$ cat src/rtl/hardwired_control_pkg.sv
// -----------------------------------------------------------------------------
// hardwired_control_pkg
//   Shared definitions for the hardwired control sequencer: opcode constants,
//   sequencer state encoding, instruction-register field positions and the
//   one-hot instruction class record produced by instr_class_decode.
// -----------------------------------------------------------------------------
package hardwired_control_pkg;

  // Instruction register field positions
  localparam int IR_OPC_MSB = 31;
  localparam int IR_OPC_LSB = 27;
  localparam int IR_RA_MSB  = 26;
  localparam int IR_RA_LSB  = 23;
  localparam int IR_RB_MSB  = 22;
  localparam int IR_RB_LSB  = 19;
  localparam int IR_RC_MSB  = 18;
  localparam int IR_RC_LSB  = 15;

  // Opcodes; the R-type, mul/div and unary opcodes double as ALU function codes
  localparam logic [4:0] OP_ADD  = 5'b00011;
  localparam logic [4:0] OP_SUB  = 5'b00100;
  localparam logic [4:0] OP_AND  = 5'b00101;
  localparam logic [4:0] OP_OR   = 5'b00110;
  localparam logic [4:0] OP_ROR  = 5'b00111;
  localparam logic [4:0] OP_ROL  = 5'b01000;
  localparam logic [4:0] OP_SHR  = 5'b01001;
  localparam logic [4:0] OP_SHRA = 5'b01010;
  localparam logic [4:0] OP_SHL  = 5'b01011;
  localparam logic [4:0] OP_ADDI = 5'b01100;
  localparam logic [4:0] OP_ANDI = 5'b01101;
  localparam logic [4:0] OP_ORI  = 5'b01110;
  localparam logic [4:0] OP_MUL  = 5'b01111;
  localparam logic [4:0] OP_DIV  = 5'b10000;
  localparam logic [4:0] OP_NEG  = 5'b10001;
  localparam logic [4:0] OP_NOT  = 5'b10010;
  localparam logic [4:0] OP_NOP  = 5'b11010;
  localparam logic [4:0] OP_HALT = 5'b11011;

  // Sequencer states, one clock each
  typedef enum logic [3:0] {
    ST_RST  = 4'd0,
    ST_T0   = 4'd1,
    ST_T1   = 4'd2,
    ST_T2   = 4'd3,
    ST_T3   = 4'd4,
    ST_T4   = 4'd5,
    ST_T5   = 4'd6,
    ST_T6   = 4'd7,
    ST_HALT = 4'd8
  } state_t;

  // One-hot instruction class
  typedef struct packed {
    logic rtype;
    logic imm;
    logic muldiv;
    logic unary;
    logic nop;
    logic halt;
    logic bad;
  } instr_class_t;

  function automatic logic [4:0] opcode_of(input logic [31:0] ir);
    return ir[IR_OPC_MSB:IR_OPC_LSB];
  endfunction

endpackage

$ cat src/rtl/hardwired_control_if.sv
// -----------------------------------------------------------------------------
// hardwired_control_if
//   Bundle between the control sequencer and the bus datapath.
//   master : the sequencer (reads IR/stop, drives all strobes)
//   slave  : the datapath side (drives IR/stop, consumes strobes)
// -----------------------------------------------------------------------------
interface hardwired_control_if;
  logic [31:0] IR;
  logic        stop;
  logic        run;
  logic        PCout, PCin, IncPC, MARin;
  logic        read, MDRin, MDRout, IRin;
  logic        Yin, Zlowin, Zhighin, ZLOout, ZHIout;
  logic        LOin, HIin;
  logic        Gra, Grb, Grc, Rin, Rout, Cout;
  logic [4:0]  operation;
  logic        illegal;

  modport master (
    input  IR, stop,
    output run, PCout, PCin, IncPC, MARin, read, MDRin, MDRout, IRin,
           Yin, Zlowin, Zhighin, ZLOout, ZHIout, LOin, HIin,
           Gra, Grb, Grc, Rin, Rout, Cout, operation, illegal
  );

  modport slave (
    output IR, stop,
    input  run, PCout, PCin, IncPC, MARin, read, MDRin, MDRout, IRin,
           Yin, Zlowin, Zhighin, ZLOout, ZHIout, LOin, HIin,
           Gra, Grb, Grc, Rin, Rout, Cout, operation, illegal
  );
endinterface

$ cat src/rtl/hardwired_control_instr_class_decode.sv
// -----------------------------------------------------------------------------
// instr_class_decode
//   Purely combinational opcode classifier.
//   i_opcode : 5-bit opcode from IR
//   o_class  : one-hot {rtype, imm, muldiv, unary, nop, halt, bad}
//   o_imm_op : ALU function code for the immediate class
// -----------------------------------------------------------------------------
module instr_class_decode
  import hardwired_control_pkg::*;
(
  input  logic [4:0]   i_opcode,
  output instr_class_t o_class,
  output logic [4:0]   o_imm_op
);

  always_comb begin
    // NOTE: every output gets a default first so no path leaves it unassigned
    // (which would infer a latch).
    o_class  = '0;
    o_imm_op = OP_ADD;
    case (i_opcode)
      OP_ADD, OP_SUB, OP_AND, OP_OR, OP_ROR,
      OP_ROL, OP_SHR, OP_SHRA, OP_SHL: o_class.rtype  = 1'b1;
      OP_ADDI: begin o_class.imm = 1'b1; o_imm_op = OP_ADD; end
      OP_ANDI: begin o_class.imm = 1'b1; o_imm_op = OP_AND; end
      OP_ORI:  begin o_class.imm = 1'b1; o_imm_op = OP_OR;  end
      OP_MUL, OP_DIV:                  o_class.muldiv = 1'b1;
      OP_NEG, OP_NOT:                  o_class.unary  = 1'b1;
      OP_NOP:                          o_class.nop    = 1'b1;
      OP_HALT:                         o_class.halt   = 1'b1;
      default:                         o_class.bad    = 1'b1;
    endcase
  end

endmodule

$ cat src/rtl/hardwired_control.sv
// -----------------------------------------------------------------------------
// hardwired_control
//   Moore control sequencer for the bus datapath: fetch (T0-T2), then a
//   class-dependent execute sequence (T3-T6), with RST and HALT states.
//   clock : rising-edge clock
//   clear : asynchronous active-high reset, forces RST
//   bus   : master side of hardwired_control_if (IR, stop in; strobes out)
//   RESET_PC_HOLD : idle RST edges after clear falls before the first T0 (1..3)
// -----------------------------------------------------------------------------
module hardwired_control
  import hardwired_control_pkg::*;
#(
  parameter int RESET_PC_HOLD = 1
) (
  input  logic                clock,
  input  logic                clear,
  hardwired_control_if.master bus
);

  localparam logic [1:0] HOLD_LAST = 2'(RESET_PC_HOLD);

  state_t       r_state;
  state_t       w_next;
  logic [1:0]   r_hold;
  logic [4:0]   w_opcode;
  instr_class_t w_class;
  logic [4:0]   w_imm_op;
  state_t       w_boundary;

  assign w_opcode = opcode_of(bus.IR);

  instr_class_decode u_decode (
    .i_opcode (w_opcode),
    .o_class  (w_class),
    .o_imm_op (w_imm_op)
  );

  // State register
  always_ff @(posedge clock or posedge clear) begin
    if (clear) begin
      r_state <= ST_RST;
      r_hold  <= 2'd0;
    end else begin
      // NOTE: sequential state uses non-blocking assignments so every flop
      // samples pre-edge values regardless of statement order.
      r_state <= w_next;
      if (r_state == ST_RST && r_hold != HOLD_LAST)
        r_hold <= r_hold + 2'd1;
    end
  end

  // Where the last execute state goes: stop is only honoured at the boundary
  assign w_boundary = bus.stop ? ST_HALT : ST_T0;

  // Next-state logic
  always_comb begin
    w_next = r_state;
    case (r_state)
      ST_RST:  w_next = (r_hold == HOLD_LAST) ? ST_T0 : ST_RST;
      ST_T0:   w_next = ST_T1;
      ST_T1:   w_next = ST_T2;
      ST_T2:   w_next = ST_T3;
      ST_T3: begin
        if (w_class.halt)                    w_next = ST_HALT;
        else if (w_class.nop || w_class.bad) w_next = w_boundary;
        else                                 w_next = ST_T4;
      end
      ST_T4:   w_next = w_class.unary  ? w_boundary : ST_T5;
      ST_T5:   w_next = w_class.muldiv ? ST_T6 : w_boundary;
      ST_T6:   w_next = w_boundary;
      ST_HALT: w_next = ST_HALT;
      default: w_next = ST_RST;
    endcase
  end

  // Output decode (state and IR only)
  always_comb begin
    bus.PCout = 1'b0; bus.PCin = 1'b0; bus.IncPC = 1'b0; bus.MARin = 1'b0;
    bus.read = 1'b0; bus.MDRin = 1'b0; bus.MDRout = 1'b0; bus.IRin = 1'b0;
    bus.Yin = 1'b0; bus.Zlowin = 1'b0; bus.Zhighin = 1'b0;
    bus.ZLOout = 1'b0; bus.ZHIout = 1'b0; bus.LOin = 1'b0; bus.HIin = 1'b0;
    bus.Gra = 1'b0; bus.Grb = 1'b0; bus.Grc = 1'b0;
    bus.Rin = 1'b0; bus.Rout = 1'b0; bus.Cout = 1'b0;
    bus.operation = 5'b00000;
    bus.illegal   = 1'b0;
    bus.run       = (r_state != ST_RST) && (r_state != ST_HALT);

    case (r_state)
      ST_T0: begin bus.PCout = 1'b1; bus.MARin = 1'b1; bus.IncPC = 1'b1; bus.Zlowin = 1'b1; end
      ST_T1: begin bus.ZLOout = 1'b1; bus.PCin = 1'b1; bus.read = 1'b1; bus.MDRin = 1'b1; end
      ST_T2: begin bus.MDRout = 1'b1; bus.IRin = 1'b1; end
      ST_T3: begin
        if (w_class.rtype || w_class.imm) begin
          bus.Grb = 1'b1; bus.Rout = 1'b1; bus.Yin = 1'b1;
        end else if (w_class.muldiv) begin
          bus.Gra = 1'b1; bus.Rout = 1'b1; bus.Yin = 1'b1;
        end else if (w_class.unary) begin
          // Unary ops read their single operand straight onto the ALU; Y unused
          bus.Grb = 1'b1; bus.Rout = 1'b1; bus.Zlowin = 1'b1;
          bus.operation = w_opcode;
        end else if (w_class.bad) begin
          bus.illegal = 1'b1;
        end
      end
      ST_T4: begin
        if (w_class.rtype) begin
          bus.Grc = 1'b1; bus.Rout = 1'b1; bus.Zlowin = 1'b1;
          bus.operation = w_opcode;
        end else if (w_class.imm) begin
          bus.Cout = 1'b1; bus.Zlowin = 1'b1;
          bus.operation = w_imm_op;
        end else if (w_class.muldiv) begin
          bus.Grb = 1'b1; bus.Rout = 1'b1; bus.Zlowin = 1'b1; bus.Zhighin = 1'b1;
          bus.operation = w_opcode;
        end else if (w_class.unary) begin
          bus.ZLOout = 1'b1; bus.Gra = 1'b1; bus.Rin = 1'b1;
        end
      end
      ST_T5: begin
        if (w_class.muldiv) begin
          bus.ZLOout = 1'b1; bus.LOin = 1'b1;
        end else begin
          bus.ZLOout = 1'b1; bus.Gra = 1'b1; bus.Rin = 1'b1;
        end
      end
      ST_T6: begin bus.ZHIout = 1'b1; bus.HIin = 1'b1; end
      default: ;
    endcase
  end

endmodule

$ cat src/flat_wrapper.sv
// flat-port wrapper written by rule: the top's interface ports become plain ports
module hardwired_control_flat import hardwired_control_pkg::*;
#(
  parameter int RESET_PC_HOLD = 1
)
  (clock, clear, bus_IR, bus_stop, bus_run, bus_PCout, bus_PCin, bus_IncPC, bus_MARin, bus_read, bus_MDRin, bus_MDRout, bus_IRin, bus_Yin, bus_Zlowin, bus_Zhighin, bus_ZLOout, bus_ZHIout, bus_LOin, bus_HIin, bus_Gra, bus_Grb, bus_Grc, bus_Rin, bus_Rout, bus_Cout, bus_operation, bus_illegal);
  hardwired_control_if bus_i ();
  input  logic clock;
  input  logic clear;
  input wire logic [$bits(bus_i.IR)-1:0] bus_IR;
  input wire logic [$bits(bus_i.stop)-1:0] bus_stop;
  output wire logic [$bits(bus_i.run)-1:0] bus_run;
  output wire logic [$bits(bus_i.PCout)-1:0] bus_PCout;
  output wire logic [$bits(bus_i.PCin)-1:0] bus_PCin;
  output wire logic [$bits(bus_i.IncPC)-1:0] bus_IncPC;
  output wire logic [$bits(bus_i.MARin)-1:0] bus_MARin;
  output wire logic [$bits(bus_i.read)-1:0] bus_read;
  output wire logic [$bits(bus_i.MDRin)-1:0] bus_MDRin;
  output wire logic [$bits(bus_i.MDRout)-1:0] bus_MDRout;
  output wire logic [$bits(bus_i.IRin)-1:0] bus_IRin;
  output wire logic [$bits(bus_i.Yin)-1:0] bus_Yin;
  output wire logic [$bits(bus_i.Zlowin)-1:0] bus_Zlowin;
  output wire logic [$bits(bus_i.Zhighin)-1:0] bus_Zhighin;
  output wire logic [$bits(bus_i.ZLOout)-1:0] bus_ZLOout;
  output wire logic [$bits(bus_i.ZHIout)-1:0] bus_ZHIout;
  output wire logic [$bits(bus_i.LOin)-1:0] bus_LOin;
  output wire logic [$bits(bus_i.HIin)-1:0] bus_HIin;
  output wire logic [$bits(bus_i.Gra)-1:0] bus_Gra;
  output wire logic [$bits(bus_i.Grb)-1:0] bus_Grb;
  output wire logic [$bits(bus_i.Grc)-1:0] bus_Grc;
  output wire logic [$bits(bus_i.Rin)-1:0] bus_Rin;
  output wire logic [$bits(bus_i.Rout)-1:0] bus_Rout;
  output wire logic [$bits(bus_i.Cout)-1:0] bus_Cout;
  output wire logic [$bits(bus_i.operation)-1:0] bus_operation;
  output wire logic [$bits(bus_i.illegal)-1:0] bus_illegal;
  assign bus_i.IR = bus_IR;
  assign bus_i.stop = bus_stop;
  assign bus_run = bus_i.run;
  assign bus_PCout = bus_i.PCout;
  assign bus_PCin = bus_i.PCin;
  assign bus_IncPC = bus_i.IncPC;
  assign bus_MARin = bus_i.MARin;
  assign bus_read = bus_i.read;
  assign bus_MDRin = bus_i.MDRin;
  assign bus_MDRout = bus_i.MDRout;
  assign bus_IRin = bus_i.IRin;
  assign bus_Yin = bus_i.Yin;
  assign bus_Zlowin = bus_i.Zlowin;
  assign bus_Zhighin = bus_i.Zhighin;
  assign bus_ZLOout = bus_i.ZLOout;
  assign bus_ZHIout = bus_i.ZHIout;
  assign bus_LOin = bus_i.LOin;
  assign bus_HIin = bus_i.HIin;
  assign bus_Gra = bus_i.Gra;
  assign bus_Grb = bus_i.Grb;
  assign bus_Grc = bus_i.Grc;
  assign bus_Rin = bus_i.Rin;
  assign bus_Rout = bus_i.Rout;
  assign bus_Cout = bus_i.Cout;
  assign bus_operation = bus_i.operation;
  assign bus_illegal = bus_i.illegal;
  hardwired_control #(.RESET_PC_HOLD(RESET_PC_HOLD)) u_core (.clock(clock), .clear(clear), .bus(bus_i));
endmodule
$ cat config.mk
export PLATFORM = asap7
export DESIGN_NAME = hardwired_control_flat
export DESIGN_NICKNAME = d
export VERILOG_FILES = /design/src/rtl/hardwired_control_pkg.sv /design/src/rtl/hardwired_control_if.sv /design/src/rtl/hardwired_control_instr_class_decode.sv /design/src/rtl/hardwired_control.sv /design/src/flat_wrapper.sv
export SDC_FILE = /design/constraint.sdc
export NUM_CORES = 1
export LEC_CHECK = 0
export ABC_AREA = 1
export BUFFER_PORTS_ARGS = -buffer_cell BUFx2_ASAP7_75t_R
export CAP_MARGIN = 40
export CORE_MARGIN = 2.5
export CORE_UTILIZATION = 25
export CORNER = WC
export CTS_BUF_LIST = BUFx8_ASAP7_75t_R BUFx16f_ASAP7_75t_R
export DETAILED_ROUTE_END_ITERATION = 12
export GPL_TIMING_DRIVEN = 1
export PLACE_DENSITY = 0.57
export SLEW_MARGIN = 20
export SYNTH_ARGS = -nofsm -noshare
export SYNTH_HDL_FRONTEND = slang
export SYNTH_SLANG_ARGS = --single-unit
$ cat constraint.sdc
# times in ps, capacitances in fF
create_clock -name clock -period 369 [get_ports clock]
set_clock_uncertainty 10 [all_clocks]
set_input_delay 18.45 -clock clock [delete_from_list [all_inputs] [get_ports clock]]
set_output_delay 18.45 -clock clock [all_outputs]
set_load 2 [all_outputs]
Word-level counts from Yosys, hierarchy flattened --
Index checks and enable logic that the tools add are counted.
Word-level totals: register bits after elaboration 6, input port bits 35, output and inout bits 28, word-level logic and storage cells 105
Operators by class: add/sub/neg operators 1, equal/unequal tests 29, mux-type cells 61, reductions and logical operators 12
Operators by type and width (count):
- 2-to-1 mux 1 bit | 41
- equality test 5 x 4 -> 1 bit, second input constant | 8
- case mux 4 bit (9 select lines) | 1
- 2-to-1 mux 5 bit | 6
- equality test 5 bit, second input constant | 5
- equality test 5 x 3 -> 1 bit, second input constant | 4
- 2-to-1 mux 4 bit | 5
- OR reduction 18 bit | 1
- equality test 4 x 3 -> 1 bit, second input constant | 4
- case mux 5 bit (2 select lines) | 1
- OR reduction 9 bit | 1
- equality test 4 x 2 -> 1 bit, second input constant | 2
- case mux 1 bit (2 select lines) | 4
- case mux 1 bit (3 select lines) | 2
- case mux 3 bit (2 select lines) | 1
- OR reduction 2 bit | 3
- equality test 5 x 2 -> 1 bit, second input constant | 1
- equality test 4 x 1 -> 1 bit, second input constant | 1
- equality test 4 bit, second input constant | 1
- zero test 4 bit | 1
- != test 4 bit, second input constant | 1
- nonzero test 4 bit | 1
- OR reduction 3 bit | 1
- adder 2 x 1 -> 2 bit, second input constant | 1
- other kinds (4) | 6

Depth between registers and ports, before layout --
Gate-level depths: netlist of the first run.
depth in word-level cells 8, mapped depth 9, gate-level depth less buffers 8

Hierarchy --
From an unflattened synthesis of the first run, not the netlist that was laid out.
Second synthesis, totals: cell total of the unflattened synthesis 151, area total of the unflattened synthesis 15.717 µm²
By module, submodules not included:
- hardwired_control | instances 1, cells each 115, area each 11.956 µm², sequential area each 2.274 µm²
- instr_class_decode | instances 1, cells each 36, area each 3.762 µm², sequential area each 0.000 µm²

Worst setup path before layout of the first run --
OpenSTA, ideal clock, no wires.
kind reg-to-output, from reg u_core.r_state[3], to out bus_Grb, arrival 344.7 ps, setup slack -4.1 ps, stages on the path, launching flop included 9, path through DFFASRHQNx1 > INVx2 > NOR2x2 > INVx1 > NOR2x1 > INVx2 > NOR2x1 > AOI21x1 > OAI21x1
Between the ends: cells in the longest elaborated chain, start to end 2
Ends and longest elaborated chain:
- start: declaration | RTL line hardwired_control.sv:22 | state_t r_state;
- start signal: assignment | RTL line hardwired_control.sv:46 | r_state <= w_next;
- equality test 4 x 3 -> 1 bit | RTL line hardwired_control.sv:88 | case (r_state)
- case mux 1 bit (2 select lines) (*) | RTL line hardwired_control.sv:88
- end: declaration | RTL line flat_wrapper.sv:29 | output wire logic [$bits(bus_i.Grb)-1:0] bus_Grb;
Mark *: on every way between the ends. The rest lies on a longest branch, timed or not.

Worst setup path in the final report of the first run --
from reg u_core.r_state[3], to out bus_Rout
Between the ends: cells in the longest elaborated chain, start to end 2
Ends and longest elaborated chain:
- equality test 4 x 3 -> 1 bit | RTL line hardwired_control.sv:88
- case mux 1 bit (2 select lines) (*) | RTL line hardwired_control.sv:88
- end: declaration | RTL line flat_wrapper.sv:32 | output wire logic [$bits(bus_i.Rout)-1:0] bus_Rout;
Marked as above.

==> results.md, run 1 <==
* Status: finished, violations left
* Failing checks: negative setup slack
* Yosys cell types at 28
* Dpl cell area at 19.8 µm²
* Pre-antenna DRT Iters at 4
* Tmin final at 423 ps
* I/O Pins at 63
* Post-Synthesis Cells at 146
* Crit path DAT at 395 ps
* Crit path required time at 341 ps
* Layout net count at 240
* Synth Area per Inst at 0.107 µm²
* Min-Delay Path Class: input port to register
* Hold endpoint: u_core.r_state[3]
* First-pass GRT wire length at 604 µm
* Diode count at 0
* Syn. warnings at 1
* Adder-cell share of the synthesized area at 0%
* Main combinational cell family by area after synthesis: simple AND/OR/NAND/NOR gates
* Seq cells post-synth at 6
* Worst path buffer plus inverter count at 3
* Design area at 22.3 µm²
* Area grow syn2layout at 42.4%
* Final period util at 115%
* Number of fill cells at 325
* Clock Latency Late Sink at 58 ps
* Port buffer count at 35
* Routed WL per cell at 1.49 µm
* Compound-Gate Fraction of Synth Area at 20.0%
* Initial core utilization at 26.4%
* Post-synthesis simple-gate area fraction at 45.8%
* LEAKAGE at 314 nW
* Deepest clock path buffer count at 2
* Slew margin rel. at 74.9%
* Post-route ant nets at 0
* Grt total ovfl at 0
* Multi-input gate area at 11.2 µm²
* CTS H-tree depth at 1
* CTS tree: done
* Final Hold Viols at 0
* GRT Util Overall at 2.80%
* WS Path Type: register to output port
* Reg-to-reg startpoint: u_core.r_state[1]
* DRC viols at 0
* PD cells at 8570 mW/mm²
* Seq/Total Area, Yosys at 14.5%
* Core area at 59.2 µm²
* Worst reg2reg path depth at 7
* RD Place Congestion at 0.537
* Register area at 2.27 µm²
* RSZ-0062 raised after global routing: yes
* Num rows at 28
* Setup crit end kind: output port
* TritonCTS buffer count at 3
* Worst hold start: bus_stop
* Final setup margin at -54.2 ps
* Die Area at 167 µm²
* Reg clk slew, reported paths at 14 ps
* Worst R2R End: u_core.r_state[2]
* Setup violators final at 28
* Xor/xnor share of the synthesized area at 3.08%
* Mean number of vias per cell at 5.05
* WHS Path Cells at 4
* Die height at 12.9 µm
* CP max stage cell: DFFASRHQNx1
* Crit path from: u_core.r_state[3]
* Actual slew at the worst max-slew pin at 80.4 ps
* WL final at 387 µm
* Fmax at 2.36 GHz
* Largest net degree at the start of global routing at 10
* DP Worst Slack at -9.04 ps
* Max-cap violations at 0
* Clock sinks at 6
* Largest delay share family, worst path: simple AND/OR/NAND/NOR gates
* Number of global-route vias before repair at 1230
* Startpoint Class: register
* Worst reg-to-reg setup slack at -3 ps
* Drt initial violations at 37
* Vias at 1307
* Max FO, Critical Path at 5
* Chip width at 12.9 µm
* Proportion of layout cells with a drive suffix above 1 at 47.8%
* Worst-path cell chain: INVx2 -> NOR2x2 -> AND3x4 -> BUFx6f -> AND2x4 -> NOR3x2 -> OAI21x1 -> BUFx3
* Post-DP HPWL at 344 µm
* Root Driver: BUFx8
* Peak supply drop at 0.00193 V
* Final Slew Violations at 0
* CP max stage delay at 96 ps
* Cell Area, Synth at 15.6 µm²
cell type report:
class,count,share of cell area (%)
Clock buffer,3,2.36
Inverter,25,5.37
Multi-Input combinational cell,100,50.5
Sequential cell,6,10.2
Tap cell,56,7.33
Tie cell,6,1.18
Timing Repair Buffer,63,23.1
registers in the layout (all words and copies together) (netlist names):
register	count
u_core.r_state	4
u_core.r_hold	2
stage by stage:
step                utilization [%]  hold slack, ps  setup TNS (ps)  power, mW  instances
floorplan                         -          -0.548               0      0.115        151
global placement               33.5            31.8           -8.88      0.147        243
detailed placement             33.5            31.8           -11.5      0.147        243
CTS                            36.7            20.2            -616      0.189        254
global route                   37.6            22.8            -931      0.200        259
finish                         37.6            18.9            -641      0.191        259
how the worst max path moves through the flow:
stage | to | slack, ps | cells past startpoint
5_1_grt | bus_Rout | -66 | 8
4_1_cts | bus_Rout | -58 | 8
6_report | bus_Rout | -54 | 8
3_3_place_gp | u_core.r_state[2] | -9 | 7
2_1_floorplan | bus_Zlowin | 3 | 6
3_5_place_dp | u_core.r_state[2] | -9 | 8
kinds of logic after synthesis:
kind of cell / after synthesis
other: 1
and+or+nand+nor: 69
AOI/OAI and AO/OA: 28
buffers and inverters: 39
DFF: 6
xor gates and xnor gates: 3
worst min-delay path: cells and delay by family:
| kind | cells | cell delay, ps |
|---|---|---|
| AOI/OAI and AO/OA | 2 | 32 |
| buffers and inverters | 2 | 56 |
cells in the final DEF, fill, tap and decap left out, types with 4 or more instances in the layout:
cell	synthesis	layout
BUFx2	9	45
NOR2x1	20	19
INVx1	20	19
NAND2x1	16	15
OAI21x1	13	13
BUFx3	0	13
OR3x1	8	8
AOI21x1	6	6
DFFASRHQNx1	6	6
TIEHIx1	1	6
INVx2	5	5
NOR2x2	4	5
BUFx6f	5	5
NAND2x2	3	4
AO21x1	4	4
NAND3x1	4	4
repair_timing:
| item | in CTS | in global routing |
|---|---|---|
| setup buffers | 6 | 6 |
| endpoints found under the hold margin | 7 | 0 |
| pin swaps | 4 | 0 |
| hold buffers | 3 | 0 |
| gates cloned | 0 | 0 |
| setup endpoints to repair | 21 | 28 |
| resized for setup | 25 | 6 |
power breakdown:
group | switching [mW] | internal [mW] | total, mW
registers | 0.00577 | 0.0215 | 0.0273
clock network | 0.00572 | 0.0214 | 0.0272
logic | 0.0700 | 0.0662 | 0.136
per-layer routing:
metal / routed length (µm) / track usage (%)
M7: 0 / 0
M6: 0 / 0
M5: 20 / 1.22
M4: 42 / 1.75
M3: 155 / 4.63
M2: 169 / 6.23
cells in the mapped netlist:
cell type / instances / area share, %
AND2x2: 3 / 1.7
AND2x4: 2 / 1.9
AND3x1: 5 / 2.8
AND3x2: 1 / 0.65
AND4x1: 1 / 0.65
AO21x1: 4 / 2.2
AO21x2: 1 / 0.65
AO32x1: 1 / 0.75
AOI21x1: 6 / 4.5
AOI22x1: 1 / 0.93
BUFx2: 9 / 4.2
BUFx6f: 5 / 4.7
DFFASRHQNx1: 6 / 15
INVx1: 20 / 5.6
INVx2: 5 / 1.9
NAND2x1: 16 / 8.9
NAND2x2: 3 / 2.8
NAND3x1: 4 / 4.1
NOR2x1: 20 / 11
NOR2x2: 4 / 3.7
NOR3x1: 1 / 1.0
NOR3x2: 1 / 1.9
OA21x2: 2 / 1.3
OAI21x1: 13 / 9.7
OR3x1: 8 / 4.5
TIEHIx1: 1 / 0.28
XNOR2x2: 1 / 1.0
XOR2x2: 2 / 2.1
No activity file was read; power rests on OpenSTA's default activity.
==> run 2, diff against run 1 <==
--- a/config.mk
+++ b/config.mk
@@ -12,6 +12,7 @@
 export CORE_UTILIZATION = 25
 export CORNER = WC
 export CTS_BUF_LIST = BUFx8_ASAP7_75t_R BUFx16f_ASAP7_75t_R
+export CTS_CLUSTER_DIAMETER = 5
 export DETAILED_ROUTE_END_ITERATION = 12
 export GPL_TIMING_DRIVEN = 1
 export PLACE_DENSITY = 0.57
==> constraint.sdc (replaced) <==
# times in ps, capacitances in fF
create_clock -name clock -period 369 [get_ports clock]
set_clock_uncertainty 10 [all_clocks]
set_input_delay 110.7 -clock clock [delete_from_list [all_inputs] [get_ports clock]]
set_output_delay 110.7 -clock clock [all_outputs]
set_load 2 [all_outputs]
==> run 2 against run 1 <==
Against the previous run:
- the flow still finishes with violations (negative setup slack)
- global-route usage rose by 0.38 points
- largest power group unchanged
- worst setup slack got worse by 89 ps
- power rose by 9.1%
- critical path depth fell by 1
==> results.md, run 2 (synthesis gave the netlist of run 1 again) <==
* Layout net count at 280 (+17%)
* GR Util M4 at 1.56% (-0.19 points)
* Flop pwr share at 13.2% (-1.1 points)
* Startpoint Class: register
* Deepest clock path buffer count at 2 (unchanged)
* CP max stage delay at 95 ps (about the same)
* Post-DP HPWL at 381 µm (+11%)
* Min-Delay Path Class: input port to async pin
* Final setup margin at -143 ps (-88.8 ps)
* M4 routed WL at 33 µm (-21%)
* RSZ-0062 raised after global routing: yes
* Worst reg-to-reg setup slack at -35 ps (-32 ps)
* Post-route ant nets at 0 (unchanged)
* Setup violators final at 32 (+14%)
* Hold Buf Count CTS at 0 (-3)
* Worst R2R End: u_core.r_state[3]
* Actual slew at the worst max-slew pin at 81.4 ps (+0.982 ps)
* Number of fill cells at 319 (-1.8%)
* Routing usage on M3 at 6.14% (+1.5 points)
* Clock power share at 13.3% (-0.9 points)
* Clock Latency Late Sink at 58 ps (about the same)
* Combinational power share at 73.5% (+2.0 points)
* Crit path DAT at 391 ps (-3 ps)
* Final Slew Violations at 0 (unchanged)
* Crit path required time at 248 ps (-92 ps)
* M3 WL at 190 µm (+23%)
* I/O Pins at 63 (unchanged)
* Core area at 59.2 µm² (unchanged)
* Die height at 12.9 µm (unchanged)
* Design area at 27.1 µm² (+22%)
* CP max stage cell: DFFASRHQNx1
* Switch share at 41.9% (-0.79 points)
* Final period util at 139% (+24 points)
* Status: finished, violations left
* Drt initial violations at 17 (-54%)
* Routed WL per cell at 1.42 µm (-4.6%)
* Reg-to-reg startpoint: u_core.r_state[1]
* Mean number of vias per cell at 4.92 (-2.6%)
* Slew margin rel. at 74.6% (-0.31 points)
* Failing checks: negative setup slack
* Max FO, Critical Path at 5 (unchanged)
* Final Hold Viols at 0 (unchanged)
* Hold WS at 60.9 ps (+41.9 ps)
* Peak supply drop at 0.00185 V (-4.1%)
* Area grow syn2layout at 73.1%
* Vias at 1470 (+12%)
* Largest net degree at the start of global routing at 9 (-1)
* Chip width at 12.9 µm (unchanged)
* LEAKAGE at 417 nW (+33%)
* GRT Util Overall at 3.18% (+0.38 points)
* Tmin final at 512 ps (+88.8 ps)
* Int Power at 121 µW (+11%)
* DRT M2 WL at 181 µm (+7.1%)
* Initial core utilization at 26.4% (unchanged)
* CTS tree: done
* Worst reg2reg path depth at 9 (+2)
* WL final at 426 µm (+10%)
* Num rows at 28 (unchanged)
* Commonest cells after routing, fill and taps aside: BUFx2, BUFx3, NOR2x1
* Proportion of layout cells with a drive suffix above 1 at 61.7% (+14 points)
* Grt total ovfl at 0 (unchanged)
* Dpl cell area at 24.0 µm² (+21%)
* Max-cap violations at 0 (unchanged)
* Most common cell after layout, fill and taps aside: BUFx2
* Pre-antenna DRT Iters at 4 (unchanged)
* Reg clk slew, reported paths at 14 ps (about the same)
* M2 GRT Util at 6.58% (+0.35 points)
* Fmax at 1.95 GHz (-17%)
* Root Driver: BUFx8
* Setup crit end kind: output port
* First-pass GRT wire length at 682 µm (+13%)
* GRT Max-Usage Layer: M2
* Fin cells at 299 (+15%)
* RD Place Congestion at 0.521 (-2.9%)
* DRC viols at 0 (unchanged)
* Placed cell count at 285 (+17%)
* DP Worst Slack at -151 ps (-142 ps)
* Number of global-route vias before repair at 1467 (+19%)
* Diode count at 0 (unchanged)
* WS Path Type: register to output port
* Die Area at 167 µm² (unchanged)
* Clock sinks at 6 (unchanged)
* NetSw at 87.3 µW (+7.1%)
* CTS H-tree depth at 1 (unchanged)
* Top Registers: u_core.r_state (4), u_core.r_hold (2)
* Flip-flop count of the largest register after layout at 4 (unchanged)
* TritonCTS buffer count at 3 (unchanged)
* Most flop-heavy register: u_core.r_state
* Port buffer count at 35 (unchanged)
* PD cells at 7690 mW/mm² (-10%)
* Worst-path cell chain: INVx2 -> NOR2x2 -> AND3x4 -> AND2x2 -> AO21x2 -> AO21x1 -> BUFx3
-- run 2: cell count changes in the layout (fill, tap and decap cells not counted), moves of 3 or more --
cell    change
BUFx2      +21
BUFx6f      +8
BUFx3       +7
INVx1       -5
NOR2x1      -4
NOR2x2      +4
INVx2       +3
-- run 2: power by group through the flow --
stage	Clock (mW)	Sequential (mW)	Combinational, mW
after floorplan	0	0.0282	0.0981
after global placement	0	0.0276	0.141
after detailed placement	0	0.0274	0.141
after CTS	0.0279	0.0275	0.155
after global routing	0.0287	0.0279	0.162
final	0.0276	0.0275	0.153
-- run 2: how the worst max path moves through the flow --
stage                      start  endpoint  cells after the start
6_report       u_core.r_state[3]   bus_Gra                      7
3_5_place_dp          bus_IR[30]  bus_Rout                      9
4_1_cts        u_core.r_state[3]   bus_Gra                      7
3_3_place_gp          bus_IR[30]  bus_Rout                      9
5_1_grt        u_core.r_state[3]  bus_Rout                      8
2_1_floorplan         bus_IR[30]   bus_Gra                      8
-- run 2: area by class of cell --
type / instances / area (µm²) / area share, %
Tap cell: 56 / 1.63 / 6.03
Multi-Input combinational cell: 100 / 11.8 / 43.5
Timing Repair Buffer: 103 / 9.21 / 34.0
Tie cell: 6 / 0.262 / 0.969
Sequential cell: 6 / 2.27 / 8.40
Inverter: 25 / 1.40 / 5.17
Clock buffer: 3 / 0.525 / 1.94
-- run 2: metal layers --
metal | up-vias | share of wire [%]
M6 | 0 | 0
M3 | 54 | 45
M1 | 635 | -
M5 | 0 | 4.7
M4 | 16 | 7.7
M7 | - | 0
M2 | 765 | 42
-- run 2: repair_timing --
action                     CTS  global route
setup endpoints to repair   32            34
pin swaps                   18             8
gates resized for setup     50            11
setup buffers               11             3
-- run 2: critical path: cells and delay by family, from the launching register on --
kind	cells	cell delay [ps]
compound gates	2	73
buf+inv	2	56
flops	1	95
simple gates	3	107
-- run 2: per-stage QoR --
step	total power, mW	util (%)	TNS (ps)
finish	0.208	45.7	-3270
global route	0.219	45.7	-3624
CTS	0.210	45.3	-3362
detailed placement	0.168	40.5	-2914
global placement	0.168	40.5	-2908
floorplan	0.126	-	-1052
==> run 3, diff against run 2 <==
--- a/config.mk
+++ b/config.mk
@@ -8,6 +8,7 @@
 export ABC_AREA = 1
 export BUFFER_PORTS_ARGS = -buffer_cell BUFx2_ASAP7_75t_R
 export CAP_MARGIN = 40
+export CORE_ASPECT_RATIO = 2
 export CORE_MARGIN = 2.5
 export CORE_UTILIZATION = 25
 export CORNER = WC
==> run 3 against run 2 <==
Against the previous run:
- the flow still finishes with violations (negative setup slack)
- combinational power barely moved
- clock-buffer cell count unchanged
- via count shrank 2.8%
- die area increased by 2.9%
- register-to-register slack better by 8 ps
- core utilization increased by 1.0 points
- first-iteration DRC count is 5.9% lower
- non-clock buffer count shrank 1
- clock power shrank 2%
- flip-flop and latch count stayed put
- critical path depth unchanged
- global-route usage grew 0.076 points
- critical path type unchanged
- largest cell class unchanged
==> results.md, run 3 (synthesis gave the netlist of run 1 again) <==
* Status: finished, violations left
* Failing checks: negative setup slack
* Grt total ovfl at 0 (unchanged)
* Crit path required time at 248 ps (about the same)
* Chip width at 10.6 µm (-18%)
* PD cells at 7530 mW/mm² (-2.1%)
* Final period util at 139% (about the same)
* Core area at 59.5 µm² (+0.49%)
* Crit path DAT at 392 ps (about the same)
* First-pass GRT wire length at 707 µm (+3.7%)
* Top Registers: u_core.r_state (4), u_core.r_hold (2)
* Mean number of vias per cell at 4.44 (-9.7%)
* Setup crit end kind: output port
* I/O Pins at 63 (unchanged)
* Drt initial violations at 16 (-1)
* Deepest clock path buffer count at 2 (unchanged)
* Worst Setup EP: bus_Gra
* Num rows at 40 (+43%)
* Most flop-heavy register: u_core.r_state
* Final setup margin at -143 ps (-0.254 ps)
* Largest net degree at the start of global routing at 9 (unchanged)
* Area grow syn2layout at 77.8%
* Startpoint Class: register
* TritonCTS buffer count at 3 (unchanged)
* Setup violators final at 32 (unchanged)
* Routed WL per cell at 1.37 µm (-3.9%)
* Post-DP HPWL at 421 µm (+10%)
* Fmax at 1.95 GHz (about the same)
* LEAKAGE at 417 nW (-0.15%)
* Commonest cells after routing, fill and taps aside: BUFx2, BUFx3, NOR2x1
* Die Area at 171 µm² (+2.9%)
* Most common cell after layout, fill and taps aside: BUFx2
* Vias at 1429 (-2.8%)
* Initial core utilization at 26.3% (-0.13 points)
* DRC viols at 0 (unchanged)
* Crit path from: u_core.r_state[3]
* Die height at 16.2 µm (+25%)
* Pre-antenna DRT Iters at 2 (-2)
* Fin cells at 322 (+7.7%)
* Setup TNS at -3293 ps (-22.8 ps)
* Flip-flop count of the largest register after layout at 4 (unchanged)
* Peak supply drop at 0.00389 V (+110%)
* GRT Util Overall at 3.26% (+0.076 points)
* RD Place Congestion at 0.481 (-7.8%)
* Proportion of layout cells with a drive suffix above 1 at 60.7% (-0.98 points)
* Max FO, Critical Path at 4 (-1)
* WS Path Type: register to output port
* Post-route ant nets at 0 (unchanged)
* Tmin final at 512 ps (+0.254 ps)
* Max-cap violations at 0 (unchanged)
* Min-Delay Path Class: input port to async pin
* Number of global-route vias before repair at 1505 (+2.6%)
* Root Driver: BUFx8
* Layout net count at 279 (-0.36%)
* Port buffer count at 35 (unchanged)
* Worst reg2reg path depth at 10 (+1)
* WL final at 441 µm (+3.5%)
* Actual slew at the worst max-slew pin at 72.5 ps (-8.89 ps)
* CTS H-tree depth at 1 (unchanged)
* Placed cell count at 310 (+8.8%)
* Reg clk slew, reported paths at 14 ps (about the same)
* Reg-to-reg startpoint: u_core.r_state[3]
* CTS tree: done
* Final Hold Viols at 0 (unchanged)
* Hold Buf Count CTS at 0 (unchanged)
* Clock sinks at 6 (unchanged)
* Clock Latency Late Sink at 58 ps (about the same)
* Diode count at 0 (unchanged)
* Final Slew Violations at 0 (unchanged)
* Slew margin rel. at 77.3% (+2.8 points)
* Worst R2R End: u_core.r_state[2]
* RSZ-0062 raised after global routing: yes
* Worst reg-to-reg setup slack at -27 ps (+8 ps)
-- run 3: worst min path at each step --
stage / end / slack [ps] / cells past startpoint
after floorplan: u_core.r_hold[1] / 89 / 2
after global placement: u_core.r_hold[1] / 93 / 2
after detailed placement: u_core.r_hold[1] / 94 / 2
after CTS: u_core.r_state[0] / 60 / 2
after global routing: u_core.r_hold[0] / 62 / 2
final: u_core.r_state[0] / 59 / 2
-- run 3: stage by stage --
stage               setup slack, ps  power, mW  hold slack [ps]  cell area [µm²]  util, %
floorplan                     -89.5      0.126             89.0             17.3        -
global placement               -149      0.173             93.4             24.7     41.5
detailed placement             -153      0.174             94.2             24.7     41.5
CTS                            -144      0.213             60.0             27.5     46.3
global route                   -153      0.220             62.2             27.8     46.8
finish                         -143      0.209             59.2             27.8     46.8
-- run 3: timing repair --
action                     CTS  global route
setup endpoints to repair   32            32
gates resized for setup     54            10
pin swaps                   15            11
setup buffers                9             1
-- run 3: power by group --
part           leakage (nW)  internal [mW]  switching, mW
Sequential             13.0         0.0215        0.00600
Clock                  9.90         0.0214        0.00557
Combinational           394         0.0783         0.0762
-- run 3: critical path, cell delays in order (launching register included) --
cell	delay [ps]
DFFASRHQNx1	98
INVx2	28
NOR2x2	24
AND3x4	49
AND2x4	31
AO21x2	39
AO21x1	34
BUFx3	30
-- run 3: metal layers --
metal	share of wire, %	wire length [µm]	global-route usage, %
M7	0	0	0
M6	0	0	0
M5	5.0	22	1.40
M4	6.8	30	0.872
M3	63	279	8.72
M2	25	109	4.37
-- run 3: layout make-up --
type / count / area, µm²
sequential: 6 / 2.27
tie: 6 / 0.262
tap: 80 / 2.33
clock buffer: 3 / 0.525
multi-input combinational: 100 / 11.8
timing repair buffer: 102 / 9.27
inverter: 25 / 1.39
fill: 333 / 31.7
